**config.mk**
```make
export PLATFORM = asap7
export DESIGN_NAME = acc_host_ctrl_flat
export DESIGN_NICKNAME = d
export VERILOG_FILES = /design/src/rtl/acc_host_pkg.sv /design/src/rtl/acc_host_ctrl_if.sv /design/src/rtl/acc_host_ctrl.sv /design/src/flat_wrapper.sv
export SDC_FILE = /design/constraint.sdc
export NUM_CORES = 1
export LEC_CHECK = 0
export ABC_AREA = 1
export BUFFER_PORTS_ARGS = -buffer_cell BUFx2_ASAP7_75t_R
export CAP_MARGIN = 25
export CORE_MARGIN = 1
export CORE_UTILIZATION = 40
export CORNER = WC
export CTS_BUF_LIST = BUFx16f_ASAP7_75t_R
export CTS_CLUSTER_DIAMETER = 20
export DETAILED_ROUTE_END_ITERATION = 7
export GPL_ROUTABILITY_DRIVEN = 0
export HOLD_SLACK_MARGIN = 8.0
export MAX_ROUTING_LAYER = M5
export PLACE_DENSITY = 0.67
export REMOVE_ABC_BUFFERS = 1
export SETUP_SLACK_MARGIN = 30.0
export SYNTH_ARGS = -nofsm -noshare
export SYNTH_HDL_FRONTEND = slang
export SYNTH_SLANG_ARGS = --single-unit
```
**constraint.sdc**
```tcl
# times in ps, capacitances in fF
create_clock -name clk -period 450 [get_ports clk]
set_input_delay 22.5 -clock clk [delete_from_list [all_inputs] [get_ports clk]]
set_output_delay 22.5 -clock clk [all_outputs]
set_load 1 [all_outputs]
```
**src/rtl/acc_host_pkg.sv**
```systemverilog
// -----------------------------------------------------------------------------
// acc_host_pkg
// Shared definitions for the accelerator host controller:
//   - ACC_DATA_W      : operand / result width (IEEE-754 single, 32 bits)
//   - ACC_ADDR_STRIDE : byte distance between consecutive accelerator words
//   - acc_host_state_e: controller FSM state encoding
//   - word_addr()     : word index -> accelerator byte address
// -----------------------------------------------------------------------------
package acc_host_pkg;

    localparam int          ACC_DATA_W      = 32;
    localparam int unsigned ACC_ADDR_STRIDE = 4;

    typedef enum logic [3:0] {
        ST_IDLE,
        ST_LOAD,
        ST_START,
        ST_ARM,
        ST_WAIT,
        ST_RADDR,
        ST_RWAIT,
        ST_ROUT,
        ST_ERR
    } acc_host_state_e;

    // Accelerator words are packed back to back; upper address bits stay 0
    // because the index is always narrower than 30 bits.
    function automatic logic [31:0] word_addr(input logic [31:0] idx);
        return idx * ACC_ADDR_STRIDE;
    endfunction

endpackage

```
**src/rtl/acc_host_ctrl_if.sv**
```systemverilog
// -----------------------------------------------------------------------------
// acc_host_ctrl_if
// Bundles every non-clock/reset signal of acc_host_ctrl.
//   Job control   : go, busy, done, err
//   Operand stream: in_valid, in_ready, in_data
//   Result stream : out_valid, out_ready, out_data
//   Accelerator   : acc_wen, acc_start, acc_addr, acc_din, acc_dout, acc_bsy
// Modports:
//   master - the host controller (drives the accelerator and the streams' control)
//   slave  - the surrounding fabric plus accelerator
// -----------------------------------------------------------------------------
interface acc_host_ctrl_if;
    import acc_host_pkg::*;

    logic                  go;
    logic                  busy;
    logic                  done;
    logic                  err;

    logic                  in_valid;
    logic                  in_ready;
    logic [ACC_DATA_W-1:0] in_data;

    logic                  out_valid;
    logic                  out_ready;
    logic [ACC_DATA_W-1:0] out_data;

    logic                  acc_wen;
    logic                  acc_start;
    logic [31:0]           acc_addr;
    logic [ACC_DATA_W-1:0] acc_din;
    logic [ACC_DATA_W-1:0] acc_dout;
    logic                  acc_bsy;

    modport master (
        input  go, in_valid, in_data, out_ready, acc_dout, acc_bsy,
        output busy, done, err, in_ready, out_valid, out_data,
               acc_wen, acc_start, acc_addr, acc_din
    );

    modport slave (
        output go, in_valid, in_data, out_ready, acc_dout, acc_bsy,
        input  busy, done, err, in_ready, out_valid, out_data,
               acc_wen, acc_start, acc_addr, acc_din
    );

endinterface

```
**src/rtl/acc_host_ctrl.sv**
```systemverilog
// -----------------------------------------------------------------------------
// acc_host_ctrl
// Host-side initiator for the accelerator register interface. On go it
// accepts N operands and writes them to byte addresses 0,4,..,4(N-1), pulses
// acc_start, polls acc_bsy until the accelerator finishes, then reads N
// results back and emits them on a valid/ready stream, pulsing done when the
// last result is accepted.
//
// Parameters:
//   N           - words per job (1..64)
//   RD_LAT      - cycles from acc_addr change to valid acc_dout (>=1)
//   TIMEOUT_CYC - busy watchdog limit (only with ACC_HOST_TIMEOUT_EN)
// Ports:
//   clk - clock, rising edge
//   rst - asynchronous active-high reset
//   bus - acc_host_ctrl_if.master (job control, operand/result streams,
//         accelerator register port)
// Build option:
//   ACC_HOST_TIMEOUT_EN - when defined, a watchdog runs while waiting for the
//   accelerator; expiry sets the sticky err output and parks the FSM in ERR
//   until the next go. Undefined: no watchdog, err is constant 0.
// All outputs are registered.
// -----------------------------------------------------------------------------
module acc_host_ctrl
    import acc_host_pkg::*;
#(
    parameter int N           = 16,
    parameter int RD_LAT      = 2,
    parameter int TIMEOUT_CYC = 4096
) (
    input  logic            clk,
    input  logic            rst,
    acc_host_ctrl_if.master bus
);

    localparam int IDX_W = (N > 1) ? $clog2(N) : 1;
    localparam int LAT_W = (RD_LAT > 1) ? $clog2(RD_LAT) : 1;
    localparam logic [IDX_W-1:0] IDX_LAST = IDX_W'(N - 1);
    localparam logic [LAT_W-1:0] LAT_LOAD = LAT_W'(RD_LAT - 1);

    acc_host_state_e       state_q;
    logic [IDX_W-1:0]      idx_q;
    logic [LAT_W-1:0]      lat_q;
    logic                  in_ready_q;
    logic                  out_valid_q;
    logic [ACC_DATA_W-1:0] out_data_q;
    logic                  busy_q;
    logic                  done_q;
    logic                  err_q;
    logic                  acc_wen_q;
    logic                  acc_start_q;
    logic [31:0]           acc_addr_q;
    logic [ACC_DATA_W-1:0] acc_din_q;

`ifdef ACC_HOST_TIMEOUT_EN
    localparam int TO_W = $clog2(TIMEOUT_CYC + 1);
    localparam logic [TO_W-1:0] TO_LAST = TO_W'(TIMEOUT_CYC - 1);
    logic [TO_W-1:0] to_q;
`else
    // The watchdog limit has no effect in this build.
    logic unused_timeout_cfg;
    assign unused_timeout_cfg = ^TIMEOUT_CYC;
`endif

    logic in_hs;
    assign in_hs = bus.in_valid & in_ready_q;

    always_ff @(posedge clk or posedge rst) begin
        if (rst) begin
            state_q     <= ST_IDLE;
            idx_q       <= '0;
            lat_q       <= '0;
            in_ready_q  <= 1'b0;
            out_valid_q <= 1'b0;
            out_data_q  <= '0;
            busy_q      <= 1'b0;
            done_q      <= 1'b0;
            err_q       <= 1'b0;
            acc_wen_q   <= 1'b0;
            acc_start_q <= 1'b0;
            acc_addr_q  <= '0;
            acc_din_q   <= '0;
`ifdef ACC_HOST_TIMEOUT_EN
            to_q        <= '0;
`endif
        end else begin
            // Single-cycle strobes default low; states re-assert them.
            acc_wen_q   <= 1'b0;
            acc_start_q <= 1'b0;
            done_q      <= 1'b0;

            case (state_q)
                ST_IDLE: begin
                    if (bus.go) begin
                        state_q    <= ST_LOAD;
                        idx_q      <= '0;
                        err_q      <= 1'b0;
                        in_ready_q <= 1'b1;
                        busy_q     <= 1'b1;
                    end
                end

                ST_LOAD: begin
                    if (in_hs) begin
                        acc_wen_q  <= 1'b1;
                        acc_addr_q <= word_addr(32'(idx_q));
                        acc_din_q  <= bus.in_data;
                        if (idx_q == IDX_LAST) begin
                            in_ready_q <= 1'b0;
                            state_q    <= ST_START;
                        end else begin
                            idx_q <= idx_q + IDX_W'(1);
                        end
                    end
                end

                ST_START: begin
                    acc_start_q <= 1'b1;
                    state_q     <= ST_ARM;
`ifdef ACC_HOST_TIMEOUT_EN
                    to_q        <= '0;
`endif
                end

                // acc_start is on the port during this state; the
                // accelerator's bsy cannot be trusted until the next cycle.
                ST_ARM: begin
                    state_q <= ST_WAIT;
`ifdef ACC_HOST_TIMEOUT_EN
                    to_q    <= to_q + TO_W'(1);
`endif
                end

                ST_WAIT: begin
                    if (!bus.acc_bsy) begin
                        state_q <= ST_RADDR;
                        idx_q   <= '0;
                    end
`ifdef ACC_HOST_TIMEOUT_EN
                    else if (to_q >= TO_LAST) begin
                        err_q   <= 1'b1;
                        state_q <= ST_ERR;
                    end else begin
                        to_q <= to_q + TO_W'(1);
                    end
`endif
                end

                ST_RADDR: begin
                    acc_addr_q <= word_addr(32'(idx_q));
                    lat_q      <= LAT_LOAD;
                    state_q    <= ST_RWAIT;
                end

                // The address became visible when this state was entered;
                // the counter reaches 0 on the cycle acc_dout is valid.
                ST_RWAIT: begin
                    if (lat_q == '0) begin
                        out_data_q  <= bus.acc_dout;
                        out_valid_q <= 1'b1;
                        state_q     <= ST_ROUT;
                    end else begin
                        lat_q <= lat_q - LAT_W'(1);
                    end
                end

                // out_valid_q is 1 throughout this state, so out_ready alone
                // marks the handshake; data and address are held meanwhile.
                ST_ROUT: begin
                    if (bus.out_ready) begin
                        out_valid_q <= 1'b0;
                        if (idx_q == IDX_LAST) begin
                            done_q  <= 1'b1;
                            busy_q  <= 1'b0;
                            state_q <= ST_IDLE;
                        end else begin
                            idx_q   <= idx_q + IDX_W'(1);
                            state_q <= ST_RADDR;
                        end
                    end
                end

                // Only reachable through the watchdog; busy stays high.
                ST_ERR: begin
                    if (bus.go) begin
                        state_q    <= ST_LOAD;
                        idx_q      <= '0;
                        err_q      <= 1'b0;
                        in_ready_q <= 1'b1;
                    end
                end

                default: begin
                    state_q     <= ST_IDLE;
                    in_ready_q  <= 1'b0;
                    out_valid_q <= 1'b0;
                    busy_q      <= 1'b0;
                end
            endcase
        end
    end

    assign bus.in_ready  = in_ready_q;
    assign bus.out_valid = out_valid_q;
    assign bus.out_data  = out_data_q;
    assign bus.busy      = busy_q;
    assign bus.done      = done_q;
    assign bus.err       = err_q;
    assign bus.acc_wen   = acc_wen_q;
    assign bus.acc_start = acc_start_q;
    assign bus.acc_addr  = acc_addr_q;
    assign bus.acc_din   = acc_din_q;

endmodule

```
**src/flat_wrapper.sv**
```systemverilog
// flat-port wrapper written by rule: the top's interface ports become plain ports
module acc_host_ctrl_flat import acc_host_pkg::*;
#(
    parameter int N           = 16,
    parameter int RD_LAT      = 2,
    parameter int TIMEOUT_CYC = 4096
)
  (clk, rst, bus_go, bus_in_valid, bus_in_data, bus_out_ready, bus_acc_dout, bus_acc_bsy, bus_busy, bus_done, bus_err, bus_in_ready, bus_out_valid, bus_out_data, bus_acc_wen, bus_acc_start, bus_acc_addr, bus_acc_din);
  acc_host_ctrl_if bus_i ();
  input  logic clk;
  input  logic rst;
  input wire logic [$bits(bus_i.go)-1:0] bus_go;
  input wire logic [$bits(bus_i.in_valid)-1:0] bus_in_valid;
  input wire logic [$bits(bus_i.in_data)-1:0] bus_in_data;
  input wire logic [$bits(bus_i.out_ready)-1:0] bus_out_ready;
  input wire logic [$bits(bus_i.acc_dout)-1:0] bus_acc_dout;
  input wire logic [$bits(bus_i.acc_bsy)-1:0] bus_acc_bsy;
  output wire logic [$bits(bus_i.busy)-1:0] bus_busy;
  output wire logic [$bits(bus_i.done)-1:0] bus_done;
  output wire logic [$bits(bus_i.err)-1:0] bus_err;
  output wire logic [$bits(bus_i.in_ready)-1:0] bus_in_ready;
  output wire logic [$bits(bus_i.out_valid)-1:0] bus_out_valid;
  output wire logic [$bits(bus_i.out_data)-1:0] bus_out_data;
  output wire logic [$bits(bus_i.acc_wen)-1:0] bus_acc_wen;
  output wire logic [$bits(bus_i.acc_start)-1:0] bus_acc_start;
  output wire logic [$bits(bus_i.acc_addr)-1:0] bus_acc_addr;
  output wire logic [$bits(bus_i.acc_din)-1:0] bus_acc_din;
  assign bus_i.go = bus_go;
  assign bus_i.in_valid = bus_in_valid;
  assign bus_i.in_data = bus_in_data;
  assign bus_i.out_ready = bus_out_ready;
  assign bus_i.acc_dout = bus_acc_dout;
  assign bus_i.acc_bsy = bus_acc_bsy;
  assign bus_busy = bus_i.busy;
  assign bus_done = bus_i.done;
  assign bus_err = bus_i.err;
  assign bus_in_ready = bus_i.in_ready;
  assign bus_out_valid = bus_i.out_valid;
  assign bus_out_data = bus_i.out_data;
  assign bus_acc_wen = bus_i.acc_wen;
  assign bus_acc_start = bus_i.acc_start;
  assign bus_acc_addr = bus_i.acc_addr;
  assign bus_acc_din = bus_i.acc_din;
  acc_host_ctrl #(.N(N), .RD_LAT(RD_LAT), .TIMEOUT_CYC(TIMEOUT_CYC)) u_core (.clk(clk), .rst(rst), .bus(bus_i));
endmodule
```
==> reports/summary.txt, run 1 <==
Mapped Avg Cell Area = 0.1386 um2
least setup slack across all paths after layout = 44.75 ps
most frequently used flop master after synthesis = DFFASRHQNx1_ASAP7_75t_R
core outline area = 149.6 um2
area of the multi-input gates = 21.46 um2
Register-to-Register Path Depth = 6
number of nets in the layout = 797
routed vias/inst = 5.594
via count of the first global-routing pass = 4551
sequential cell area = 31.08 um2
most common library cell in the layout ignoring fill and taps = BUFx2_ASAP7_75t_R
tightest slew margin relative to the limit = 35.23%
number of synthesis warnings = 1
deepest level of the CTS H-tree = 3
final HPWL from detailed placement = 1001 um
gr usage total = 10.36%
post-route minimum period = 405.2 ps
drt first-iter violations = 95
total wire length = 1315 um
hold crit path type = in -> async
Slew Viols, Final = 0
leakage power total = 0.7863 uW
DR pass1 iterations = 3
Filler Cell Count = 794
Worst Setup Path Type = reg -> reg
synthesized instance count = 440
worst-skew pair later-pin latency = 65 ps
kind of end point of the critical path = register
Slew @ Worst Pin = 207.3 ps
areal power density over the cells = 10990 nW/um2
Req. time, crit path = 480 ps
setup skew after layout = 4.588 ps
clock tree root driver cell = BUFx16f_ASAP7_75t_R
fraction of final layout cells sized beyond drive strength 1 = 37.48%
clock buffer depth = 2
Final ANT Viol Nets = 0
share of async-settable or async-resettable flops after synthesis = 100.0%
post-synthesis instance area = 60.97 um2
clk slew on worst S/H paths = 16 ps
row count = 45
final count of negative-setup-slack endpoints = 0
via count = 4593
top cell type by total area after synthesis = DFFASRHQNx1_ASAP7_75t_R
Die Width = 14.35 um
type of element launching the critical path = register
highest-count cells in the layout ignoring fill and taps = 208 x BUFx2_ASAP7_75t_R, 87 x INVx1_ASAP7_75t_R, 82 x DFFASRHQNx1_ASAP7_75t_R, 82 x TIEHIx1_ASAP7_75t_R, 59 x AO21x1_ASAP7_75t_R
flip-flop and latch count after synthesis = 82
data arrival time of the critical path = 435 ps
I/O pin count = 173
Peak VDD IR = 0.002887 V
post-place instance area = 75.33 um2
status = complete, no violations
reported max-cap violation count = 0
register-to-register path setup slack = 45 ps
Diodes inserted = 0
P&R area growth vs syn = 36.94%
fraction of synthesized cell area taken by the top area cell type = 50.98%
final period utilization = 90.05%
Die ar. = 205.8 um2
effective utilization at floorplan = 40.76%
Sink Count = 82
overall die height = 14.35 um
number of hold violations in the final report = 0
reg2reg start = u_core.state_q[2]
Area contributors post-synth = DFFASRHQNx1_ASAP7_75t_R 51%, AO21x1_ASAP7_75t_R 8.5%, INVx1_ASAP7_75t_R 6.3%, NOR2x1_ASAP7_75t_R 6.0%, AND3x1_ASAP7_75t_R 4.7%
library cells used by synthesis = 28
pin count of the biggest net entering global routing = 46
worst hold-check slack = 7.697 ps
endpoint of the most critical register-to-register path = u_core.bus.acc_din[6]
total congestion overflow after global routing = 0
setup repair after global routing missed its margin = no
top fanout value on the critical path = 35
wire length of the first global-routing pass = 2128 um
count of input and output buffers = 143
sequential share of the synthesized area = 50.98%
clock buffer count from CTS = 9
timing-limited maximum frequency = 2468 MHz
post-detailed-route wirelength per cell = 1.602 um
worst slack at placement = 15.73 ps
clock tree from TritonCTS = done
DR DRC count = 0
Layout Cell Area excl Fill = 83.50 um2
cells in the mapped netlist (2+ instances only):
library cell / count
OAI21x1_ASAP7_75t_R: 10
INVx1_ASAP7_75t_R: 88
AO21x2_ASAP7_75t_R: 16
NAND3x1_ASAP7_75t_R: 10
BUFx2_ASAP7_75t_R: 38
BUFx3_ASAP7_75t_R: 5
NOR2x1_ASAP7_75t_R: 42
OA21x2_ASAP7_75t_R: 2
NAND2x2_ASAP7_75t_R: 7
AO21x1_ASAP7_75t_R: 59
AND3x1_ASAP7_75t_R: 33
AOI21x1_ASAP7_75t_R: 5
AND2x2_ASAP7_75t_R: 3
BUFx6f_ASAP7_75t_R: 5
BUFx12f_ASAP7_75t_R: 2
INVx2_ASAP7_75t_R: 5
DFFASRHQNx1_ASAP7_75t_R: 82
NOR2x2_ASAP7_75t_R: 2
NOR3x1_ASAP7_75t_R: 3
NAND2x1_ASAP7_75t_R: 15
worst max path at each step:
| stage | start | endpoint | slack [ps] | depth (start not counted) |
|---|---|---|---|---|
| 3_5_place_dp | u_core.state_q[2] | u_core.bus.out_data[9] | 16 | 4 |
| 3_3_place_gp | u_core.state_q[2] | u_core.bus.out_data[26] | 23 | 4 |
| 6_report | u_core.state_q[2] | u_core.bus.acc_din[6] | 45 | 6 |
| 5_1_grt | u_core.state_q[2] | u_core.bus.acc_din[11] | 33 | 6 |
| 2_1_floorplan | u_core.state_q[2] | u_core.bus.acc_din[10] | -62 | 4 |
| 4_1_cts | u_core.state_q[2] | u_core.idx_q[2] | 37 | 8 |
area by class of cell:
cell class | count | area share, %
multi-input cells | 214 | 25.70
flip-flops and latches | 82 | 37.23
repair buffers | 215 | 19.03
well taps | 90 | 3.143
clock inverters | 6 | 0.5064
tie cells | 111 | 5.815
clock buffers | 9 | 3.457
inverters | 94 | 5.116
state kept, by name, summed over array words and instances (netlist names):
signal	count
u_core.state_q	3
u_core.bus.out_data	32
u_core.bus.out_valid	1
u_core.bus.acc_start	1
u_core.bus.acc_addr	4
u_core.lat_q	1
u_core.bus.acc_wen	1
u_core.bus.done	1
u_core.bus.acc_din	32
u_core.bus.in_ready	1
u_core.idx_q	4
u_core.bus.busy	1
through the flow:
| step | setup TNS, ps | utilization [%] | total power [uW] | cells |
|---|---|---|---|---|
| floorplan | -1846 | - | 597.5 | 499 |
| global route | 0 | 55.82 | 955.4 | 821 |
| CTS | 0 | 55.27 | 913.2 | 812 |
| finish | 0 | 55.82 | 917.6 | 821 |
| global placement | 0 | 50.36 | 718.1 | 743 |
| detailed placement | 0 | 50.36 | 723.3 | 743 |
worst max-delay path, stage by stage (launching register included):
cell,delay [ps]
DFFASRHQNx1_ASAP7_75t_R,127
NAND2x2_ASAP7_75t_R,53
NOR2x1_ASAP7_75t_R,32
AND2x2_ASAP7_75t_R,43
BUFx6f_ASAP7_75t_R,49
NOR2x1_ASAP7_75t_R,25
AO21x1_ASAP7_75t_R,30
logic make-up (layout without fill, tap and decap cells):
kind of cell | Yosys count | after routing | synth area share [%]
AOI/OAI and AO/OA | 92 | 92 | 14.35
xor gates and xnor gates | 1 | 1 | 0.2630
buffers and inverters | 144 | 324 | 14.25
DFF | 82 | 82 | 50.98
other | 2 | 111 | 0.1435
and+or+nand+nor | 119 | 121 | 20.01
what timing repair did:
item / 4_1_cts / 5_1_grt
hold buffers: 52 / 3
gates cloned: 1 / 1
resized for setup: 2 / 2
endpoints found under the hold margin: 52 / 3
setup endpoints to repair: 33 / 16
pin swaps: 0 / 1
setup buffers: 1 / 5
report_power, final:
| part | internal [uW] | total, uW | switching (uW) |
|---|---|---|---|
| Sequential | 272 | 314 | 42.5 |
| Clock | 111 | 179 | 67.6 |
| Combinational | 203 | 425 | 222 |
| Total | 585 | 918 | 332 |
layer usage:
metal  part of all wire (%)  wire, um  global-route usage, %  vias to the layer above
M7                        0         0                      -                        -
M5                      8.3       109                  4.820                        0
M2                       34       446                  16.02                     2376
M6                        0         0                      -                        0
M4                      7.3        96                  1.865                      124
M1                        -         -                      -                     1782
M3                       50       662                  16.32                      311
No activity file was read; power rests on OpenSTA's default activity.
==> inputs of run 2 (changes only) <==
--- a/config.mk
+++ b/config.mk
@@ -20,6 +20,7 @@
 export PLACE_DENSITY = 0.67
 export REMOVE_ABC_BUFFERS = 1
 export SETUP_SLACK_MARGIN = 30.0
+export SKIP_CTS_REPAIR_TIMING = 1
 export SYNTH_ARGS = -nofsm -noshare
 export SYNTH_HDL_FRONTEND = slang
 export SYNTH_SLANG_ARGS = --single-unit
==> constraint.sdc (replaced) <==
# times in ps, capacitances in fF
create_clock -name clk -period 440 [get_ports clk]
set_input_delay 22 -clock clk [delete_from_list [all_inputs] [get_ports clk]]
set_output_delay 22 -clock clk [all_outputs]
set_load 1 [all_outputs]
==> reports/summary.txt, run 2 (synthesis gave the netlist of run 1 again) <==
final period utilization = 91.32% (was 90.05%)
deepest level of the CTS H-tree = 3 (unchanged)
via count of the first global-routing pass = 4320 (was 4551)
total wire length = 1327 um (was 1315 um)
post-detailed-route wirelength per cell = 1.610 um (was 1.602 um)
hold crit path type = in -> reg (was in -> async)
overall die height = 14.35 um (unchanged)
number of non-filler instances in the completed layout = 824 (was 821)
Filler Cell Count = 778 (was 794)
setup skew after layout = 4.834 ps (was 4.588 ps)
post-route minimum period = 401.8 ps (was 405.2 ps)
highest-count cells in the layout ignoring fill and taps = 208 x BUFx2_ASAP7_75t_R, 88 x INVx1_ASAP7_75t_R, 82 x DFFASRHQNx1_ASAP7_75t_R, 82 x TIEHIx1_ASAP7_75t_R, 59 x AO21x1_ASAP7_75t_R (was 208 x BUFx2_ASAP7_75t_R, 87 x INVx1_ASAP7_75t_R, 82 x DFFASRHQNx1_ASAP7_75t_R, 82 x TIEHIx1_ASAP7_75t_R, 59 x AO21x1_ASAP7_75t_R)
gr usage total = 9.840% (was 10.36%)
count of input and output buffers = 143 (unchanged)
Slew Viols, Final = 0 (unchanged)
total congestion overflow after global routing = 0 (unchanged)
P&R area growth vs syn = 37.73% (was 36.94%)
setup repair after global routing missed its margin = no (unchanged)
worst hold path depth = 3
tightest slew margin relative to the limit = 29.31% (was 35.23%)
effective utilization at floorplan = 40.76% (unchanged)
register-to-register path setup slack = 38 ps (was 45 ps)
Final ANT Viol Nets = 0 (unchanged)
Die Width = 14.35 um (unchanged)
Layout Cell Area excl Fill = 83.98 um2 (was 83.50 um2)
data arrival time of the critical path = 432 ps (was 435 ps)
status = complete, no violations (unchanged)
post-place instance area = 75.29 um2 (was 75.33 um2)
clock tree from TritonCTS = done (unchanged)
number of nets in the layout = 799 (was 797)
Worst Setup Path Type = reg -> reg (unchanged)
leakage power total = 0.7960 uW (was 0.7863 uW)
top fanout value on the critical path = 4 (was 35)
I/O pin count = 173 (unchanged)
worst slack at placement = 4.225 ps (was 15.73 ps)
timing-limited maximum frequency = 2489 MHz (was 2468 MHz)
worst min-delay path endpoint = u_core.bus.out_data[0]
core outline area = 149.6 um2 (unchanged)
most common library cell in the layout ignoring fill and taps = BUFx2_ASAP7_75t_R (unchanged)
clock buffer count from CTS = 9 (unchanged)
least setup slack across all paths after layout = 38.21 ps (was 44.75 ps)
Sink Count = 82 (unchanged)
fraction of final layout cells sized beyond drive strength 1 = 37.74% (was 37.48%)
final count of negative-setup-slack endpoints = 0 (unchanged)
Diodes inserted = 0 (unchanged)
HP Start = bus_acc_dout[0]
DR pass1 iterations = 3 (unchanged)
Peak VDD IR = 0.003904 V (was 0.002887 V)
Die ar. = 205.8 um2 (unchanged)
worst hold-check slack = 7.054 ps (was 7.697 ps)
reg2reg start = u_core.state_q[1] (was u_core.state_q[2])
Register-to-Register Path Depth = 7 (was 6)
final HPWL from detailed placement = 990.4 um (was 1001 um)
worst-skew pair later-pin latency = 65 ps (about the same)
kind of end point of the critical path = register (unchanged)
row count = 45 (unchanged)
Layout Utilization = 56.14% (was 55.82%)
via count = 4649 (was 4593)
areal power density over the cells = 11310 nW/um2 (was 10990 nW/um2)
drt first-iter violations = 158 (was 95)
clk slew on worst S/H paths = 16 ps (about the same)
Slew @ Worst Pin = 226.2 ps (was 207.3 ps)
number of cells after detailed placement = 741 (was 743)
routed vias/inst = 5.642 (was 5.594)
Req. time, crit path = 470 ps (was 480 ps)
clock buffer depth = 2 (unchanged)
clock tree root driver cell = BUFx16f_ASAP7_75t_R (unchanged)
DR DRC count = 0 (unchanged)
reported max-cap violation count = 0 (unchanged)
wire length of the first global-routing pass = 2040 um (was 2128 um)
number of hold violations in the final report = 0 (unchanged)
pin count of the biggest net entering global routing = 48 (was 46)
type of element launching the critical path = register (unchanged)
endpoint of the most critical register-to-register path = u_core.state_q[0] (was u_core.bus.acc_din[6])
run 2: worst max-delay path by stage:
| stage | from | endpoint | slack [ps] | cells past startpoint |
|---|---|---|---|---|
| 3_5_place_dp | u_core.state_q[2] | u_core.bus.out_data[6] | 4 | 4 |
| 2_1_floorplan | u_core.state_q[2] | u_core.bus.acc_din[10] | -72 | 4 |
| 3_3_place_gp | u_core.state_q[2] | u_core.bus.out_data[26] | 13 | 4 |
| 5_1_grt | u_core.state_q[2] | u_core.state_q[0] | 25 | 7 |
| 4_1_cts | u_core.state_q[2] | u_core.bus.out_data[26] | 0.07 | 4 |
| 6_report | u_core.state_q[1] | u_core.state_q[0] | 38 | 7 |
run 2: critical path: stages, from the launching register on:
cell	delay [ps]
DFFASRHQNx1_ASAP7_75t_R	123
BUFx3_ASAP7_75t_R	48
AND2x2_ASAP7_75t_R	38
NAND2x1_ASAP7_75t_R	27
OAI21x1_ASAP7_75t_R	36
NOR2x1_ASAP7_75t_R	45
NAND3x1_ASAP7_75t_R	23
NAND2x1_ASAP7_75t_R	23
run 2: layout make-up:
| cell class | count | area [um2] | area share (%) |
|---|---|---|---|
| tie cells | 111 | 4.855 | 5.781 |
| repair buffers | 218 | 16.36 | 19.48 |
| multi-input cells | 213 | 21.45 | 25.54 |
| clock buffers | 9 | 2.887 | 3.437 |
| inverters | 94 | 4.257 | 5.069 |
| clock inverters | 7 | 0.4666 | 0.5556 |
| well taps | 90 | 2.624 | 3.125 |
| flip-flops and latches | 82 | 31.08 | 37.01 |
run 2: through the flow:
step           setup TNS (ps)  total power, uW
4_1_cts                     0            925.7
2_1_floorplan           -2327            611.1
3_3_place_gp                0            734.3
5_1_grt                     0            986.1
6_report                    0            949.7
3_5_place_dp                0            740.2
run 2: power breakdown:
group	internal, uW	switching, uW
clock	114	69.7
combinational	214	227
sequential	278	47.3
run 2: layer usage:
metal	up-vias	GRT usage (%)	wire, um
M3	300	15.07	677
M6	0	-	0
M5	0	4.879	99
M7	-	-	0
M1	1785	-	-
M4	128	1.618	94
M2	2436	15.62	455
==> inputs of run 3 (changes only) <==
--- a/config.mk
+++ b/config.mk
@@ -6,7 +6,7 @@
 export NUM_CORES = 1
 export LEC_CHECK = 0
 export ABC_AREA = 1
-export BUFFER_PORTS_ARGS = -buffer_cell BUFx2_ASAP7_75t_R
+export BUFFER_PORTS_ARGS = -buffer_cell BUFx3_ASAP7_75t_R
 export CAP_MARGIN = 25
 export CORE_MARGIN = 1
 export CORE_UTILIZATION = 40
==> reports/summary.txt, run 3 (synthesis gave the netlist of run 1 again) <==
areal power density over the cells = 11220 nW/um2 (was 11310 nW/um2)
Final ANT Viol Nets = 0 (unchanged)
Die ar. = 205.8 um2 (unchanged)
number of non-filler instances in the completed layout = 827 (was 824)
Peak VDD IR = 0.002993 V (was 0.003904 V)
final HPWL from detailed placement = 978.3 um (was 990.4 um)
type of element launching the critical path = register (unchanged)
clk slew on worst S/H paths = 17 ps (was 16 ps)
final period utilization = 91.52% (was 91.32%)
total power consumption of the routed design = 965.0 uW (was 949.7 uW)
worst-skew pair later-pin latency = 64 ps (was 65 ps)
total congestion overflow after global routing = 0 (unchanged)
core outline area = 149.6 um2 (unchanged)
most common library cell in the layout ignoring fill and taps = BUFx3_ASAP7_75t_R (was BUFx2_ASAP7_75t_R)
effective utilization at floorplan = 40.76% (unchanged)
Slew @ Worst Pin = 217.6 ps (was 226.2 ps)
post-detailed-route wirelength per cell = 1.605 um (was 1.610 um)
deepest level of the CTS H-tree = 3 (unchanged)
DR pass1 iterations = 3 (unchanged)
Most common cell on crit path = NAND2x1_ASAP7_75t_R (unchanged)
total wire length = 1327 um (unchanged)
I/O pin count = 173 (unchanged)
row count = 45 (unchanged)
data arrival time of the critical path = 436 ps (was 432 ps)
routed vias/inst = 5.550 (was 5.642)
number of nets in the layout = 803 (was 799)
fraction of final layout cells sized beyond drive strength 1 = 37.86% (was 37.74%)
post-route minimum period = 402.7 ps (was 401.8 ps)
clock tree root driver cell = BUFx16f_ASAP7_75t_R (unchanged)
P&R area growth vs syn = 41.03% (was 37.73%)
slowest cell on the critical path = DFFASRHQNx1_ASAP7_75t_R (unchanged)
clock buffer depth = 2 (unchanged)
DR DRC count = 0 (unchanged)
gr usage total = 9.826% (was 9.840%)
number of hold violations in the final report = 0 (unchanged)
top fanout value on the critical path = 7 (was 4)
clock buffer count from CTS = 9 (unchanged)
Die Width = 14.35 um (unchanged)
Sink Count = 82 (unchanged)
tightest slew margin relative to the limit = 32.01% (was 29.31%)
wire length of the first global-routing pass = 2018 um (was 2040 um)
via count = 4590 (was 4649)
leakage power total = 0.8698 uW (was 0.7960 uW)
setup repair after global routing missed its margin = no (unchanged)
final count of negative-setup-slack endpoints = 0 (unchanged)
Slew Viols, Final = 0 (unchanged)
setup skew after layout = 4.059 ps (was 4.834 ps)
overall die height = 14.35 um (unchanged)
Req. time, crit path = 473 ps (was 470 ps)
number of cells after detailed placement = 743 (was 741)
Filler Cell Count = 775 (was 778)
count of input and output buffers = 143 (unchanged)
hold crit path type = in -> reg (unchanged)
number of buffers and inverters on the critical path = 2 (was 1)
kind of end point of the critical path = register (unchanged)
Diodes inserted = 0 (unchanged)
status = complete, no violations (unchanged)
least setup slack across all paths after layout = 37.33 ps (was 38.21 ps)
Worst Setup Path Type = reg -> reg (unchanged)
Largest stage delay, worst path = 129 ps (was 123 ps)
list of cells traversed by the critical path = NOR2x2, BUFx2, NAND3x1, NAND2x1, INVx2, NAND2x1, OAI21x1, NAND2x1 (was BUFx3, AND2x2, NAND2x1, OAI21x1, NOR2x1, NAND3x1, NAND2x1)
highest-count cells in the layout ignoring fill and taps = 145 x BUFx3_ASAP7_75t_R, 88 x INVx1_ASAP7_75t_R, 82 x DFFASRHQNx1_ASAP7_75t_R, 82 x TIEHIx1_ASAP7_75t_R, 72 x BUFx2_ASAP7_75t_R (was 208 x BUFx2_ASAP7_75t_R, 88 x INVx1_ASAP7_75t_R, 82 x DFFASRHQNx1_ASAP7_75t_R, 82 x TIEHIx1_ASAP7_75t_R, 59 x AO21x1_ASAP7_75t_R)
cell family contributing the most delay on the critical path = simple AND/OR/NAND/NOR gates (unchanged)
via count of the first global-routing pass = 4229 (was 4320)
timing-limited maximum frequency = 2483 MHz (was 2489 MHz)
reported max-cap violation count = 0 (unchanged)
clock tree from TritonCTS = done (unchanged)
worst slack at placement = 25.02 ps (was 4.225 ps)
pin count of the biggest net entering global routing = 43 (was 48)
drt first-iter violations = 94 (was 158)
run 3: cell types whose count changed in the layout (fill, tap and decap cells not counted), moves of 2 or more:
cell and change:
BUFx3_ASAP7_75t_R +141, INVx3_ASAP7_75t_R -2, BUFx2_ASAP7_75t_R -136, INVx2_ASAP7_75t_R +2
run 3: worst min-delay path: cells and delay by family:
kind,cells,cell delay [ps]
buffers and inverters,1,21
AND/OR/NAND/NOR,1,23
AO/OA/AOI/OAI,1,28
run 3: per-layer routing:
layer | track usage (%) | vias up | routed length (um)
M1 | - | 1792 | -
M2 | 15.83 | 2389 | 460
M3 | 14.49 | 282 | 661
M4 | 1.694 | 127 | 86
M5 | 5.276 | 0 | 118
M6 | - | 0 | 0
M7 | - | - | 0
run 3: cell type report:
cell class                      count  area, um2  share of cell area, %
Tap cell                           90      2.624                  3.052
Inverter                           94      4.257                  4.951
Timing Repair Buffer              223      18.78                  21.84
Sequential cell                    82      31.08                  36.15
Clock buffer                        9      2.887                  3.357
Tie cell                          111      4.855                  5.646
Clock inverter                      6     0.3353                 0.3900
Multi-Input combinational cell    212      21.17                  24.62
run 3: power by group:
group | total [uW] | leakage [uW] | switching [uW] | internal, uW
Sequential | 322 | 0.187 | 44.0 | 278
Combinational | 464 | 0.616 | 226 | 237
Clock | 179 | 0.0675 | 66.7 | 112
run 3: stage by stage:
stage               utilization, %  setup TNS (ps)  cell area, um2  hold WS, ps
finish                       57.49               0           85.99        7.488
global route                 57.49               0           85.99        8.004
detailed placement           51.83               0           77.54        56.62
floorplan                        -           -2327           61.28        32.60
global placement             51.83               0           77.54        56.38
CTS                          53.99               0           80.76       -14.77
run 3: final timing paths:
kind                                           to  cells after the start         startpoint  slack (ps)
setup / recovery                u_core.state_q[2]                      8  u_core.state_q[2]          37
hold / removal             u_core.bus.out_data[7]                      3    bus_acc_dout[7]           7
setup reg to reg                u_core.state_q[2]                      8  u_core.state_q[2]          37
hold reg to reg                   u_core.bus.busy                      1    u_core.bus.busy          86
max in group asynchronous   u_core.bus.acc_din[5]                      4                rst         259
min in group asynchronous   u_core.bus.acc_din[2]                      3                rst          26
